**config.mk**
```make
export PLATFORM = asap7
export DESIGN_NAME = uart_rx_fifo
export DESIGN_NICKNAME = d
export VERILOG_FILES = /design/src/rtl/uart_rx_fifo.sv
export SDC_FILE = /design/constraint.sdc
export NUM_CORES = 1
export LEC_CHECK = 0
export BUFFER_PORTS_ARGS = -buffer_cell BUFx2_ASAP7_75t_R
export CORE_UTILIZATION = 40
export CORNER = BC
export DETAILED_ROUTE_END_ITERATION = 7
export SKIP_CTS_REPAIR_TIMING = 1
export SLEW_MARGIN = 15
export SYNTH_ARGS = -nofsm -noshare
export SYNTH_HDL_FRONTEND = slang
export SYNTH_SLANG_ARGS = --single-unit
```
**constraint.sdc**
```tcl
# times in ps, capacitances in fF
create_clock -name clk -period 340 [get_ports clk]
set_input_delay 17 -clock clk [delete_from_list [all_inputs] [get_ports clk]]
set_output_delay 17 -clock clk [all_outputs]
set_load 5 [all_outputs]
```
**src/rtl/uart_rx_fifo.sv**
```systemverilog
// Generic single-clock FIFO: first-word-fall-through read, write accepted when not full or when popped the same cycle.
// Latency: a write is visible on rd_dat/rd_vld the clock after it is accepted.
// Backpressure: a write into a full FIFO without a concurrent pop is dropped and flagged on wr_drop.
module sync_fifo #(
    parameter int WIDTH = 8,
    parameter int DEPTH = 16
) (
    input  logic                         clk,
    input  logic                         reset_n_i,
    input  logic                         wr_vld,
    input  logic [WIDTH-1:0]             wr_dat,
    input  logic                         rd_rdy,
    output logic                         rd_vld,
    output logic [WIDTH-1:0]             rd_dat,
    output logic [$clog2(DEPTH+1)-1:0]   count,
    output logic                         wr_drop
);
    localparam int AW = $clog2(DEPTH);
    localparam int CW = $clog2(DEPTH+1);

    logic [WIDTH-1:0] mem_q [DEPTH];
    logic [AW-1:0]    wr_ptr_q, wr_ptr_d;
    logic [AW-1:0]    rd_ptr_q, rd_ptr_d;
    logic [CW-1:0]    cnt_q, cnt_d;
    logic             pop, full, wr_ok;

    assign rd_vld = (cnt_q != '0);
    assign count  = cnt_q;
    // Empty FIFO presents zero rather than stale (unreset) storage.
    assign rd_dat = rd_vld ? mem_q[rd_ptr_q] : '0;

    always_comb begin
        pop      = rd_vld && rd_rdy;
        full     = (cnt_q == CW'(DEPTH));
        wr_ok    = wr_vld && (!full || pop);
        wr_drop  = wr_vld && full && !pop;
        wr_ptr_d = wr_ok ? wr_ptr_q + AW'(1) : wr_ptr_q;
        rd_ptr_d = pop   ? rd_ptr_q + AW'(1) : rd_ptr_q;
        cnt_d    = cnt_q;
        if (wr_ok && !pop)
            cnt_d = cnt_q + CW'(1);
        else if (pop && !wr_ok)
            cnt_d = cnt_q - CW'(1);
    end

    always_ff @(posedge clk or negedge reset_n_i) begin
        if (!reset_n_i) begin
            wr_ptr_q <= '0;
            rd_ptr_q <= '0;
            cnt_q    <= '0;
        end else begin
            wr_ptr_q <= wr_ptr_d;
            rd_ptr_q <= rd_ptr_d;
            cnt_q    <= cnt_d;
        end
    end

    always_ff @(posedge clk) begin
        if (wr_ok)
            mem_q[wr_ptr_q] <= wr_dat;
    end
endmodule

// UART 8N1 receiver feeding a byte FIFO, with hysteretic RTS throttling of the host.
// Latency: byte on data_o one clock after the stop-bit sample (~9.5 bit times + 3 clocks from start edge).
// Backpressure: rts_o asserts with RTS_MARGIN slots free; bytes arriving into a full FIFO are dropped and latch overrun_o.
module uart_rx_fifo #(
    parameter int FREQ_HZ    = 16000000,
    parameter int BAUDS      = 115200,
    parameter int FIFO_DEPTH = 16,
    parameter int RTS_MARGIN = 4
) (
    input  logic                              clk,
    input  logic                              reset_n_i,
    input  logic                              rx_i,
    output logic                              rts_o,
    output logic [7:0]                        data_o,
    output logic                              valid_o,
    input  logic                              ready_i,
    output logic [$clog2(FIFO_DEPTH+1)-1:0]   count_o,
    output logic                              frame_err_o,
    output logic                              overrun_o,
    input  logic                              clear_i
);
    localparam int CLKS_PER_BIT = FREQ_HZ / BAUDS;
    localparam int TW = $clog2(CLKS_PER_BIT);
    localparam int CW = $clog2(FIFO_DEPTH+1);
    localparam logic [TW-1:0] T_HALF = TW'(CLKS_PER_BIT/2 - 1);
    localparam logic [TW-1:0] T_WRAP = TW'(CLKS_PER_BIT - 1);

    typedef enum logic [1:0] {IDLE, START, DATA, STOP} state_t;

    state_t        state_q, state_d;
    logic [TW-1:0] timer_q, timer_d;
    logic [2:0]    idx_q, idx_d;
    logic [7:0]    shreg_q, shreg_d;
    logic          rx_s1_q, rx_s2_q, rxs;
    logic          ferr_q, ferr_d;
    logic          ovr_q, ovr_d;
    logic          rts_q, rts_d;
    logic          push, stop_smp, drop;
    logic [CW-1:0] cnt;

    assign rxs = rx_s2_q;

    always_ff @(posedge clk or negedge reset_n_i) begin
        if (!reset_n_i) begin
            rx_s1_q <= 1'b1;
            rx_s2_q <= 1'b1;
            state_q <= IDLE;
            timer_q <= '0;
            idx_q   <= '0;
            shreg_q <= '0;
            ferr_q  <= 1'b0;
            ovr_q   <= 1'b0;
            rts_q   <= 1'b1;
        end else begin
            rx_s1_q <= rx_i;
            rx_s2_q <= rx_s1_q;
            state_q <= state_d;
            timer_q <= timer_d;
            idx_q   <= idx_d;
            shreg_q <= shreg_d;
            ferr_q  <= ferr_d;
            ovr_q   <= ovr_d;
            rts_q   <= rts_d;
        end
    end

    always_comb begin
        state_d = state_q;
        timer_d = timer_q + TW'(1);
        idx_d   = idx_q;
        shreg_d = shreg_q;
        case (state_q)
            IDLE: begin
                timer_d = '0;
                if (!rxs)
                    state_d = START;
            end
            START: begin
                if (timer_q == T_HALF) begin
                    timer_d = '0;
                    idx_d   = '0;
                    state_d = rxs ? IDLE : DATA;
                end
            end
            DATA: begin
                if (timer_q == T_WRAP) begin
                    timer_d = '0;
                    shreg_d = {rxs, shreg_q[7:1]};
                    idx_d   = idx_q + 3'd1;
                    if (idx_q == 3'd7)
                        state_d = STOP;
                end
            end
            STOP: begin
                // Leave at mid stop bit so an immediately following start edge is seen.
                if (timer_q == T_WRAP) begin
                    timer_d = '0;
                    state_d = IDLE;
                end
            end
            default: state_d = IDLE;
        endcase
    end

    always_comb begin
        stop_smp = (state_q == STOP) && (timer_q == T_WRAP);
        push     = stop_smp && rxs;
        ferr_d   = stop_smp && !rxs;
    end

    sync_fifo #(.WIDTH(8), .DEPTH(FIFO_DEPTH)) u_fifo (
        .clk       (clk),
        .reset_n_i (reset_n_i),
        .wr_vld    (push),
        .wr_dat    (shreg_q),
        .rd_rdy    (ready_i),
        .rd_vld    (valid_o),
        .rd_dat    (data_o),
        .count     (cnt),
        .wr_drop   (drop)
    );

    always_comb begin
        ovr_d = ovr_q;
        if (drop)
            ovr_d = 1'b1;
        else if (clear_i)
            ovr_d = 1'b0;
        rts_d = rts_q;
        if (cnt >= CW'(FIFO_DEPTH - RTS_MARGIN))
            rts_d = 1'b1;
        else if (cnt < CW'(FIFO_DEPTH / 2))
            rts_d = 1'b0;
    end

    assign count_o     = cnt;
    assign frame_err_o = ferr_q;
    assign overrun_o   = ovr_q;
    assign rts_o       = rts_q;
endmodule

```
* After elaboration in Yosys (flattened, before gate mapping)
Memories as Yosys holds them, arrays and structs flattened.
Cells that the tools add are included.
** Cells by class
- Add/sub/neg operators :: 6
- Order comparisons :: 2
- Equal/unequal tests :: 12
- Muxes and demuxes :: 22
- Reductions and logical operators :: 24
** Operator list (count)
- 8-bit two-way mux :: 3
- 8-bit case mux with 3 select lines :: 1
- 2-bit two-way mux :: 6
- 5-bit two-way mux :: 2
- 2-bit != test, second input constant :: 5
- 1-bit logical AND :: 9
- 4-bit by 1-bit adder with 4-bit output, second input constant :: 2
- 8-bit by 1-bit adder with 8-bit output, second input constant :: 1
- 8-bit by 7-bit == test with 1-bit output, second input constant :: 1
- 8-bit == test, second input constant :: 1
- 2-bit case mux with 4 select lines :: 1
- 2-bit nonzero test :: 4
- 1-bit two-way mux :: 6
- 3-bit two-way mux :: 2
- 3-bit case mux with 2 select lines :: 1
- 5-bit by 1-bit adder with 5-bit output, second input constant :: 1
- 5-bit == test, second input constant :: 1
- 5-bit by 4-bit greater-or-equal comparator with 1-bit output, second input constant :: 1
- 5-bit by 4-bit less-than comparator with 1-bit output, second input constant :: 1
- 5-bit AND reduction :: 1
- 5-bit nonzero test :: 1
- 5-bit by 1-bit subtractor with 5-bit output, second input constant :: 1
- 2-bit == test, second input constant :: 2
- 1-bit logical NOT :: 4
- 8 further kinds :: 8
** Storage, ports and cells
- Flip-flop bits (word level) :: 39
- Bits in writable memories :: 128
- Input bits :: 5
- Memories kept :: 1
** Memory list
- u_fifo.mem_q :: depth 16, width 8, read ports 1, clocked after memory_dff 0, write ports 1, RTL line 21 : logic [WIDTH-1:0] mem_q [DEPTH];

* Longest topological paths before layout
Gate-level depths: netlist (run 1).
- Word-level depth :: 8
- Depth in mapped cells :: 11
- Depth with buffers taken out :: 9

* Modules after synthesis
From an unflattened synthesis (run 1), not the netlist that was laid out.
** Unflattened totals
- Cell total of the unflattened synthesis :: 854
- Area, all modules :: 115.182 µm²
** Modules (own cells, without submodules)
- sync_fifo :: instances 1, cells each 727, area an instance 96.461 µm²
- uart_rx_fifo :: instances 1, cells each 127, area an instance 18.721 µm²

* Worst setup path after synthesis (run 1)
Ideal clock, no wire load.
- Path type :: register -> register
- Start point :: register timer_q[2]
- End point :: register u_fifo.cnt_q[3], in the netlist u_fifo.count[3]
- Setup time :: 14.7 ps
- Data arrival time :: 272.7 ps
- Data required time :: 325.3 ps
- Setup slack :: 52.6 ps
- Stages on the path, launching flop included :: 12
- Period minus slack after synthesis :: 287.4 ps
- Cell sequence :: DFFASRHQNx1 > INVx1 > OR5x1 > BUFx4f > OR4x2 > BUFx3 > FAx1 > FAx1 > INVx1 > OR5x1 > OA21x2 > XNOR2x2
** Between the ends
- Cells in the longest elaborated chain, start to end :: 7
** RTL lines
- from (decl) :: RTL line 94 : logic [TW-1:0] timer_q, timer_d;
- from (signal assigned) :: RTL line 121 : timer_q <= timer_d;
- 8-bit == test * :: RTL line 169 : stop_smp = (state_q == STOP) && (timer_q == T_WRAP);
- 1-bit logical AND * :: RTL line 169
- 1-bit logical AND * :: RTL line 170 : push = stop_smp && rxs;
- 1-bit logical AND * :: RTL line 35 : wr_ok = wr_vld && (!full || pop);
- 1-bit logical NOT :: RTL line 42 : else if (pop && !wr_ok)
- 1-bit logical AND :: RTL line 42
- 2-bit nonzero test (no line)
- to (signal assigned) :: RTL line 54 : cnt_q <= cnt_d;
- to (decl) :: RTL line 24 : logic [CW-1:0] cnt_q, cnt_d;
Every way passes the cells marked *; elsewhere a longest branch is shown, timed or not.
A chain may end at the register's enable or synchronous reset.

* Worst setup path after layout (run 1)
- Start point :: register u_fifo.rd_ptr_q[0]
- End point :: output port data_o[7]
** Between the ends
- Cells in the longest elaborated chain, start to end :: 2
** RTL lines
- from (decl) :: RTL line 23 : logic [AW-1:0] rd_ptr_q, rd_ptr_d;
- from (signal assigned) :: RTL line 53 : rd_ptr_q <= rd_ptr_d;
- memory read 16 x 8 bit
- 8-bit two-way mux :: RTL line 30 : assign rd_dat = rd_vld ? mem_q[rd_ptr_q] : '0;
- to (decl) :: RTL line 77 : output logic [7:0] data_o,
No other way between the ends.

==> results.py, run 1 <==
metrics = {
    "status": {
        "status": "finished, final reports clean",
    },
    "worst_setup_path": {
        "worst_ep_arrival_time_ps": 310,
        "critical_path.top_delay_family": "compound AO/OA/AOI/OAI gates",
        "path_class": "reg2out",
        "cp-end-kind": "primary output",
        "worst_ep_required_time_ps": 323,
        "critical-path-max-stage-delay_ps": 67,
        "crit_fanout": 49,
        "crit_path_cell_trace": "BUFx6f > OA211x2 > OR3x1 > OA21x2 > AO32x1 > BUFx2",
        "critPathLaunch": "u_fifo.rd_ptr_q[0]",
        "worstPathBufferInverterCount": 2,
        "cp_slowest_cell": "DFFASRHQNx1",
        "start_kind": "flip-flop",
        "rr_worst_depth": 9,
        "r2r_slack_ps": 51,
        "timing.rr.start": "timer_q[1]",
        "r2r_end": "u_fifo.count[3]",
    },
    "sta": {
        "fin_crit_ps": 327,
        "rsz0062_at_grt": "false",
        "tightest_slew_ps": 196,
        "max_freq_mhz": 3060,
        "fin_crit_sh_pct": 96.3,
        "fin_tns_setup_ps": 0,
        "setup_viol": 0,
        "maxSlewHeadroom_pct": 38.7,
        "drv_slew": 0,
        "hold_viol_final": 0,
        "hold_slack_ps": 3.19,
        "skew_ps": 5.19,
    },
    "synth": {
        "synth_cell_type_count": 37,
        "synthCells": 922,
        "ys_seq_area_share_pct": 42.1,
        "ys_ff_latch": 167,
        "ys.flop_type": "DFFHQNx1",
        "async_flop_share_pct": 23.4,
        "avgSynthCellArea_um2": 0.134,
        "syn_area_um2": 124,
        "ys.warnings.count": 1,
    },
    "power": {
        "intPower_w": 0.00142,
        "p_sw_share_pct": 35.9,
        "clock_power_share_pct": 30.5,
        "finalPower_w": 0.00222,
        "pwr-share-seq_pct": 34.0,
        "peakVddDrop_mv": 4.97,
        "p_per_area_nw_per_um2": 16500,
        "pwr-share-comb_pct": 35.5,
        "switchingPower_w": 0.000796,
        "p_leak_nw": 87.0,
    },
    "floorplan": {
        "fp.dieW_um": 19.6,
        "start_util_pct": 40.8,
        "ioPinCount": 22,
        "die_area_um2": 384,
        "die_y_um": 19.6,
        "num_rows": 64,
        "core_area_um2": 303,
    },
    "route": {
        "drc": 0,
        "wl_per_cell_um": 2.29,
        "dr_total_vias": 8085,
        "vias_per_cell": 7.29,
        "first_iter_violations": 184,
        "ant_nets": 0,
        "first_pass_iters": 4,
        "wirelength_mm": 2.54,
    },
    "placement": {
        "place_congestion": 0.547,
        "io_buffers": 21,
        "dp_hpwl_mm": 1.64,
        "placed_area_um2": 127,
    },
    "clock_tree": {
        "root_buffer": "BUFx4",
        "h-tree-depth": 4,
        "cts_tree": "built",
        "clk_pin_slew_ps": 16,
        "clk_latency_ps": 65,
        "numCtsBuffers": 17,
        "cts_buffer_depth": 2,
        "cts.sinks": 167,
    },
    "cells_and_area": {
        "syn_to_final_growth_pct": 8.49,
        "drive_gt1_share_pct": 36.5,
        "fin_area_um2": 134,
        "nNetsFinal": 975,
        "n_antenna_cell": 0,
        "final_cell_mix": "AND2x2, AOI21x1, DFFHQNx1",
        "final_common_cell": "AND2x2",
    },
    "run": {
        "drv_cap": 0,
    },
    "global_routing": {
        "grt_start_max_net_pins": 50,
        "grt_pass1_wl_mm": 3.88,
        "grt.overflow.total": 0,
        "grt_use_total_pct": 8.14,
        "grt_pass1_vias": 7106,
    },
    "worst_hold_path": {
        "hold_class": "in2async",
    },
}
==> cells in the mapped netlist, drive strengths merged, types with 9 or more instances <==
master     count  area [µm²]
XNOR2         10        1.60
NAND2         79        6.91
OA21          17        1.74
OA211         59        6.88
OR3           32        2.93
AO32           9        1.05
AND2         148        12.9
AO21          12        1.05
NOR2          18        1.75
OR5           19        2.45
DFFHQN       128        37.3
AND3          11       0.962
INV           95        4.16
OR4           11        1.20
BUF           62        5.16
AOI21        139        16.2
DFFASRHQN     39        14.8
==> area by class of cell <==
class / count / area (µm²)
clock buffers: 19 / 3.83
clock inverters: 13 / 2.36
fillers: 1467 / 169
inverters: 95 / 4.16
multi-input cells: 597 / 62.3
flip-flops and latches: 167 / 52.1
well taps: 128 / 3.73
tie cells: 39 / 1.71
repair buffers: 51 / 4.08
==> power by group through the flow <==
| stage | combinational (W) | sequential [W] | clock [W] |
|---|---|---|---|
| 2_1_floorplan | 0.000651 | 0.000772 | 0 |
| 3_3_place_gp | 0.000788 | 0.000777 | 0 |
| 3_5_place_dp | 0.000786 | 0.000777 | 0 |
| 4_1_cts | 0.000788 | 0.000754 | 0.000683 |
| 5_1_grt | 0.000821 | 0.000755 | 0.000704 |
| 6_report | 0.000788 | 0.000753 | 0.000677 |
==> layer usage <==
metal | share of wire (%) | routed length [µm] | GRT usage (%) | up-vias
M2 | 43 | 1080 | 19.9 | 4551
M1 | - | - | - | 3148
M6 | 0 | 0 | 0 | 0
M3 | 49 | 1250 | 15.8 | 355
M7 | 0 | 0 | 0 | -
M5 | 1.3 | 34 | 1.68 | 0
M4 | 7.0 | 179 | 2.25 | 31
==> cells by family (layout without fill, tap and decap cells) <==
logic type	count (synthesis)	in the layout	share of synthesized area [%]
DFF	167	167	42.1
other	1	39	0.0353
buffers and inverters	157	178	7.52
and+or+nand+nor	339	339	25.8
xor gates and xnor gates	12	12	1.55
AOI/OAI and AO/OA	244	244	22.6
adders and majority gates	2	2	0.330
==> registers in the layout (all words and copies together), names as in the netlist, 2 cells and up <==
signal and count:
shreg_q 8, u_fifo.rd_ptr_q 4, u_fifo.mem_q 128, u_fifo.wr_ptr_q 4
timer_q 8, u_fifo.count 5, idx_q 3, state_q 2
==> how the worst max path moves through the flow <==
stage	slack (ps)	endpoint	cells after the start
after floorplan	53	u_fifo.count[3]	11
after global placement	56	u_fifo.count[3]	9
after detailed placement	55	u_fifo.count[3]	9
after CTS	14	data_o[1]	6
after global routing	2	data_o[1]	6
final	13	data_o[7]	6
==> tightest hold or removal path: stages <==
cell   delay (ps)
BUFx2          10
BUFx2          11
BUFx2          11
BUFx2          11
BUFx2          12
BUFx2          16
==> through the flow <==
step	instances	setup slack [ps]	util, %
6_report	1109	12.7	44.3
5_1_grt	1109	1.72	44.3
4_1_cts	1092	13.9	43.9
3_5_place_dp	1060	55.0	41.8
3_3_place_gp	1060	56.2	41.8
2_1_floorplan	960	52.6	-
Note: power is estimated with default switching activity, not from simulation.
==> run 2: changes to the inputs <==
--- a/config.mk
+++ b/config.mk
@@ -5,6 +5,7 @@
 export SDC_FILE = /design/constraint.sdc
 export NUM_CORES = 1
 export LEC_CHECK = 0
+export ABC_AREA = 1
 export BUFFER_PORTS_ARGS = -buffer_cell BUFx2_ASAP7_75t_R
 export CORE_UTILIZATION = 40
 export CORNER = BC
==> run 2 against run 1 <==
  * Routed wire length is 26% higher
  * Setup slack better by 1.3 ps
  * Largest power group is now clock
  * Power is 7.9% higher
  * Critical endpoint is now data_o[3]
==> results.py, run 2 <==
metrics = {
    "worst_setup_path": {
        "cp-end-kind": "primary output",
        "critical-path-max-stage-delay_ps": 49,
        "path_class": "reg2out",
        "start_kind": "flip-flop",
        "worst_ep_required_time_ps": 323,
        "crit_fanout": 51,
        "cp_slowest_cell": "DFFASRHQNx1",
        "crit_path_cell_trace": "BUFx6f > NOR2x1 > BUFx3 > AO221x1 > INVx1 > AO21x1 > AOI21x1 > BUFx2",
        "worst_ep_arrival_time_ps": 309,
    },
    "sta": {
        "setup_viol": 0,
        "fin_crit_ps": 326,
        "maxSlewHeadroom_pct": 54.2,
        "tightest_slew_ps": 146,
        "drv_slew": 0,
        "skew_ps": 4.69,
        "fin_crit_sh_pct": 95.9,
        "hold_viol_final": 0,
        "max_freq_mhz": 3070,
        "fin_ws_ps": 14.0,
        "rsz0062_at_grt": "false",
        "fin_tns_setup_ps": 0,
    },
    "run": {
        "drv_cap": 0,
    },
    "route": {
        "dr_wl_m4_um": 222,
        "first_pass_iters": 4,
        "dr_total_vias": 9697,
        "vias_per_cell": 7.05,
        "routedLengthm2_mm": 1.36,
        "wl_per_cell_um": 2.32,
        "ant_nets": 0,
        "first_iter_violations": 193,
        "route.m3.wl_mm": 1.59,
        "top_layer": "M5",
        "drc": 0,
        "wirelength_mm": 3.20,
    },
    "cells_and_area": {
        "final_common_cell": "INVx1",
        "nFillCells": 1894,
        "fin_util_pct": 42.8,
        "reg_top3": "u_fifo.mem_q (128), shreg_q (8), timer_q (8)",
        "drive_gt1_share_pct": 17.8,
        "fin_cells": 1375,
        "nNetsFinal": 1223,
        "largest-register": "u_fifo.mem_q",
        "largest_register_ffs": 128,
        "n_antenna_cell": 0,
        "final_cell_mix": "INVx1, DFFHQNx1, AO21x1",
        "syn_to_final_growth_pct": 5.35,
        "fin_area_um2": 169,
    },
    "power": {
        "p_per_area_nw_per_um2": 14200,
        "peakVddDrop_mv": 4.98,
        "p_leak_nw": 99.7,
    },
    "floorplan": {
        "fp.dieW_um": 22.0,
        "start_util_pct": 40.7,
        "die_area_um2": 484,
        "core_area_um2": 394,
        "die_y_um": 22.0,
        "ioPinCount": 22,
        "num_rows": 73,
    },
    "placement": {
        "dp_cells": 1327,
        "pre_cts_ws_ps": 50.9,
        "io_buffers": 21,
        "placed_area_um2": 160,
        "dp_hpwl_mm": 1.99,
        "place_congestion": 0.535,
    },
    "synth": {
        "synth_comb_area_leader": "simple AND/OR/NAND/NOR gates",
        "synth_cell_type_count": 41,
        "synth_top_area_share_pct": 23.3,
        "synth_compound_area_share_pct": 20.5,
        "syn_area_um2": 160,
        "synthXorXnorAreaFrac_pct": 1.01,
        "synthTopCellsByArea": "DFFHQNx1, DFFASRHQNx1, AO21x1",
        "ys.flop_type": "DFFHQNx1",
        "synthTopCellsByCount": "INVx1, DFFHQNx1, AO21x1",
        "ys_ff_latch": 167,
        "ys_seq_area_share_pct": 32.5,
        "yosysMostFrequentCell": "INVx1",
        "yosys.area.top_type": "DFFHQNx1",
        "ys.warnings.count": 1,
        "synthAdderAreaFrac_pct": 0.255,
        "yosys.area_share.simple_pct": 33.4,
        "avgSynthCellArea_um2": 0.136,
        "async_flop_share_pct": 23.4,
        "synthCells": 1178,
    },
    "global_routing": {
        "grt_start_max_net_pins": 52,
        "grt_pass1_vias": 8987,
        "grt.overflow.total": 0,
        "grt_pass1_wl_mm": 4.96,
        "grt_use_total_pct": 8.22,
    },
    "status": {
        "status": "finished, final reports clean",
    },
    "clock_tree": {
        "cts_tree": "built",
        "clk_latency_ps": 65,
        "clk_pin_slew_ps": 15,
        "h-tree-depth": 4,
        "cts.sinks": 167,
        "root_buffer": "BUFx4",
        "cts_buffer_depth": 2,
        "numCtsBuffers": 17,
    },
    "worst_hold_path": {
        "hold_class": "in2async",
    },
}
==> run 2: cell type report <==
class                           instances  area (µm²)  area share (%)
Clock inverter                          4       0.350           0.207
Timing Repair Buffer                   68        6.23            3.69
Tie cell                               39        1.71            1.01
Multi-Input combinational cell        726        88.4            52.4
Clock buffer                           28        6.68            3.96
Sequential cell                       167        52.1            30.9
Inverter                              197        8.98            5.33
Tap cell                              146        4.26            2.52
==> run 2: path summary, 6_finish.rpt <==
path,from,endpoint,slack (ps),depth (start not counted)
min,reset_n_i,rx_s1_q,4,6
max,u_fifo.rd_ptr_q[0],data_o[3],14,8
max in group asynchronous,reset_n_i,shreg_q[4],276,6
max reg2reg,timer_q[2],u_fifo.count[3],48,12
min in group clk,clear_i,overrun_o,4,6
min reg2reg,rx_s1_q,rx_s2_q,31,1
==> run 2: worst max-delay path: cells and delay by family (launching register included) <==
family	cells	cell delay, ps
DFF	1	49
AOI/OAI and AO/OA	3	50
buffers and inverters	4	94
and+or+nand+nor	1	48
==> run 2: power breakdown <==
part	total (W)	switching, W	internal [W]
registers	0.000764	0.0000355	0.000728
clock network	0.000878	0.000308	0.000570
logic	0.000751	0.000469	0.000282
total	0.00239	0.000812	0.00158
==> run 2: through the flow <==
step | total power [W] | hold WS, ps
finish | 0.00239 | 3.51
global route | 0.00246 | -0.145
CTS | 0.00240 | -51.8
detailed placement | 0.00154 | 18.1
global placement | 0.00154 | 18.1
floorplan | 0.00139 | -8.79
==> run 2: logic make-up after synthesis <==
kind of cell,count (synthesis)
flip-flops,167
buffers and inverters,284
AO/OA/AOI/OAI,304
adder cells (fa/ha/maj),2
XOR/XNOR,10
other,1
AND/OR/NAND/NOR,410
==> run 2: per-layer routing <==
| layer | up-vias | global-route usage (%) |
|---|---|---|
| M7 | - | 0 |
| M6 | 0 | 0 |
| M5 | 0 | 1.08 |
| M4 | 18 | 1.97 |
| M3 | 336 | 16.5 |
| M2 | 5556 | 20.3 |
| M1 | 3787 | - |
==> run 3: changes to the inputs <==
--- a/config.mk
+++ b/config.mk
@@ -7,9 +7,13 @@
 export LEC_CHECK = 0
 export ABC_AREA = 1
 export BUFFER_PORTS_ARGS = -buffer_cell BUFx2_ASAP7_75t_R
+export CELL_PAD_IN_SITES_DETAIL_PLACEMENT = 0
+export CELL_PAD_IN_SITES_GLOBAL_PLACEMENT = 2
 export CORE_UTILIZATION = 40
 export CORNER = BC
 export DETAILED_ROUTE_END_ITERATION = 7
+export GPL_TIMING_DRIVEN = 0
+export PLACE_DENSITY_LB_ADDON = 0.1
 export SKIP_CTS_REPAIR_TIMING = 1
 export SLEW_MARGIN = 15
 export SYNTH_ARGS = -nofsm -noshare
==> run 3 against run 2 <==
  * Clock skew increased by 0.14 ps
  * Power decreased by 2.8%
  * Routed wire length increased by 18%
  * Sequential share of layout area decreased by 1.1 points
  * Largest power group is now combinational logic
  * Count of clock-buffer cells in the layout decreased by 3
  * Combinational power increased by 5.6%
  * Critical path depth unchanged
==> results.py, run 3 (synthesized netlist as in run 2, its figures left out) <==
metrics = {
    "status": {
        "status": "finished, final reports clean",
    },
    "floorplan": {
        "start_util_pct": 40.7,
        "die_y_um": 22.0,
        "die_area_um2": 484,
        "num_rows": 73,
        "fp.dieW_um": 22.0,
        "core_area_um2": 394,
        "ioPinCount": 22,
    },
    "sta": {
        "fin_tns_setup_ps": 0,
        "maxSlewHeadroom_pct": 54.1,
        "setup_viol": 0,
        "hold_viol_final": 0,
        "fin_crit_ps": 312,
        "max_freq_mhz": 3200,
        "tightest_slew_ps": 147,
        "skew_ps": 4.83,
        "drv_slew": 0,
        "fin_crit_sh_pct": 91.9,
        "rsz0062_at_grt": "false",
    },
    "worst_setup_path": {
        "cp_slowest_cell": "DFFASRHQNx1",
        "crit_fanout": 10,
        "timing.rr.start": "u_fifo.count[2]",
        "start_kind": "flip-flop",
        "critical-path-max-stage-delay_ps": 39,
        "r2r_slack_ps": 34,
        "crit_path_cell_trace": "BUFx2 > INVx1 > NOR2x1 > BUFx2 > AOI221x1 > AO221x1 > AOI21x1 > BUFx2",
        "worst_ep_arrival_time_ps": 295,
        "path_class": "reg2out",
        "cpMostUsedCell": "BUFx2",
        "cp-end-kind": "primary output",
        "r2r_end": "u_fifo.count[3]",
        "worst_ep_required_time_ps": 323,
        "critPathLaunch": "u_fifo.rd_ptr_q[0]",
        "rr_worst_depth": 12,
    },
    "clock_tree": {
        "clk_pin_slew_ps": 13,
        "root_buffer": "BUFx4",
        "h-tree-depth": 4,
        "cts_buffer_depth": 2,
        "cts.sinks": 167,
        "clk_latency_ps": 67,
        "cts_tree": "built",
        "numCtsBuffers": 17,
    },
    "global_routing": {
        "grt_start_max_net_pins": 40,
        "grt_use_m4_pct": 2.12,
        "gr-usage-m3_pct": 19.1,
        "m2_usage_pct": 24.0,
        "grt_use_total_pct": 9.68,
        "grt_pass1_wl_mm": 5.51,
        "grt.overflow.total": 0,
        "grt_pass1_vias": 8771,
        "grt.busiest_layer": "M2",
    },
    "route": {
        "route.m3.wl_mm": 1.85,
        "routedLengthm2_mm": 1.68,
        "first_iter_violations": 101,
        "dr_wl_m4_um": 184,
        "wirelength_mm": 3.76,
        "dr_total_vias": 9960,
        "drc": 0,
        "wl_per_cell_um": 2.63,
        "ant_nets": 0,
        "first_pass_iters": 4,
        "vias_per_cell": 6.96,
    },
    "run": {
        "drv_cap": 0,
    },
    "cells_and_area": {
        "drive_gt1_share_pct": 21.5,
        "multiInputGateArea_um2": 88.4,
        "final_cell_mix": "INVx1, DFFHQNx1, AO21x1",
        "syn_to_final_growth_pct": 9.21,
        "n_antenna_cell": 0,
        "nNetsFinal": 1280,
        "largest_register_ffs": 128,
        "final_common_cell": "INVx1",
        "nFillCells": 2074,
        "seq_area_um2": 52.1,
        "reg_top3": "u_fifo.mem_q (128), shreg_q (8), timer_q (8)",
        "largest-register": "u_fifo.mem_q",
    },
    "placement": {
        "io_buffers": 21,
        "place_congestion": 0.574,
        "dp_hpwl_mm": 2.72,
    },
    "worst_hold_path": {
        "min_to": "u_fifo.count[3]",
        "whs_path_depth": 6,
        "hold_class": "in2reg",
        "hp-start": "ready_i",
    },
    "power": {
        "finalPower_w": 0.00233,
        "p_per_area_nw_per_um2": 13300,
        "p_leak_nw": 109,
        "peakVddDrop_mv": 4.70,
    },
}
-- run 3: worst max path at each step --
stage,to,cells after the start
floorplan,u_fifo.count[3],12
global placement,u_fifo.count[3],12
detailed placement,u_fifo.count[3],12
CTS,data_o[1],8
global route,data_o[2],8
finish,data_o[1],8
-- run 3: metal layers --
layer  part of all wire, %  vias to the layer above
M7                       0                        -
M6                       0                        0
M5                     1.3                        0
M4                     4.9                       37
M3                      49                      292
M2                      45                     5728
M1                       -                     3903
-- run 3: critical path: cells and delay by family, from the launching register on --
family / cells / cell delay [ps]
AO/OA/AOI/OAI: 3 / 57
buffers and inverters: 4 / 102
flip-flops: 1 / 39
AND/OR/NAND/NOR: 1 / 26
-- run 3: cell type report --
cell class                 instances  area share (%)
inverter                         197            5.13
tap                              146            2.43
timing repair buffer              38            1.58
sequential                       167            29.8
tie                               39           0.976
clock buffer                      25            3.14
clock inverter                     7           0.325
buffer                            87            6.08
multi-input combinational        726            50.5
-- run 3: power by group --
group,internal (W),switching (W)
clock,0.000471,0.000313
combinational,0.000295,0.000498
sequential,0.000728,0.0000206
-- run 3: stage by stage --
| stage | setup slack (ps) | utilization [%] | hold slack (ps) | instance area, µm² | instances |
|---|---|---|---|---|---|
| CTS | 21.6 | 44.1 | -55.6 | 174 | 1415 |
| detailed placement | 33.4 | 42.5 | 19.4 | 168 | 1383 |
| floorplan | 57.0 | - | -8.79 | 162 | 1216 |
| global placement | 34.4 | 42.5 | 19.4 | 168 | 1383 |
| global route | 11.1 | 44.4 | 3.29 | 175 | 1432 |
| finish | 27.6 | 44.4 | 7.52 | 175 | 1432 |
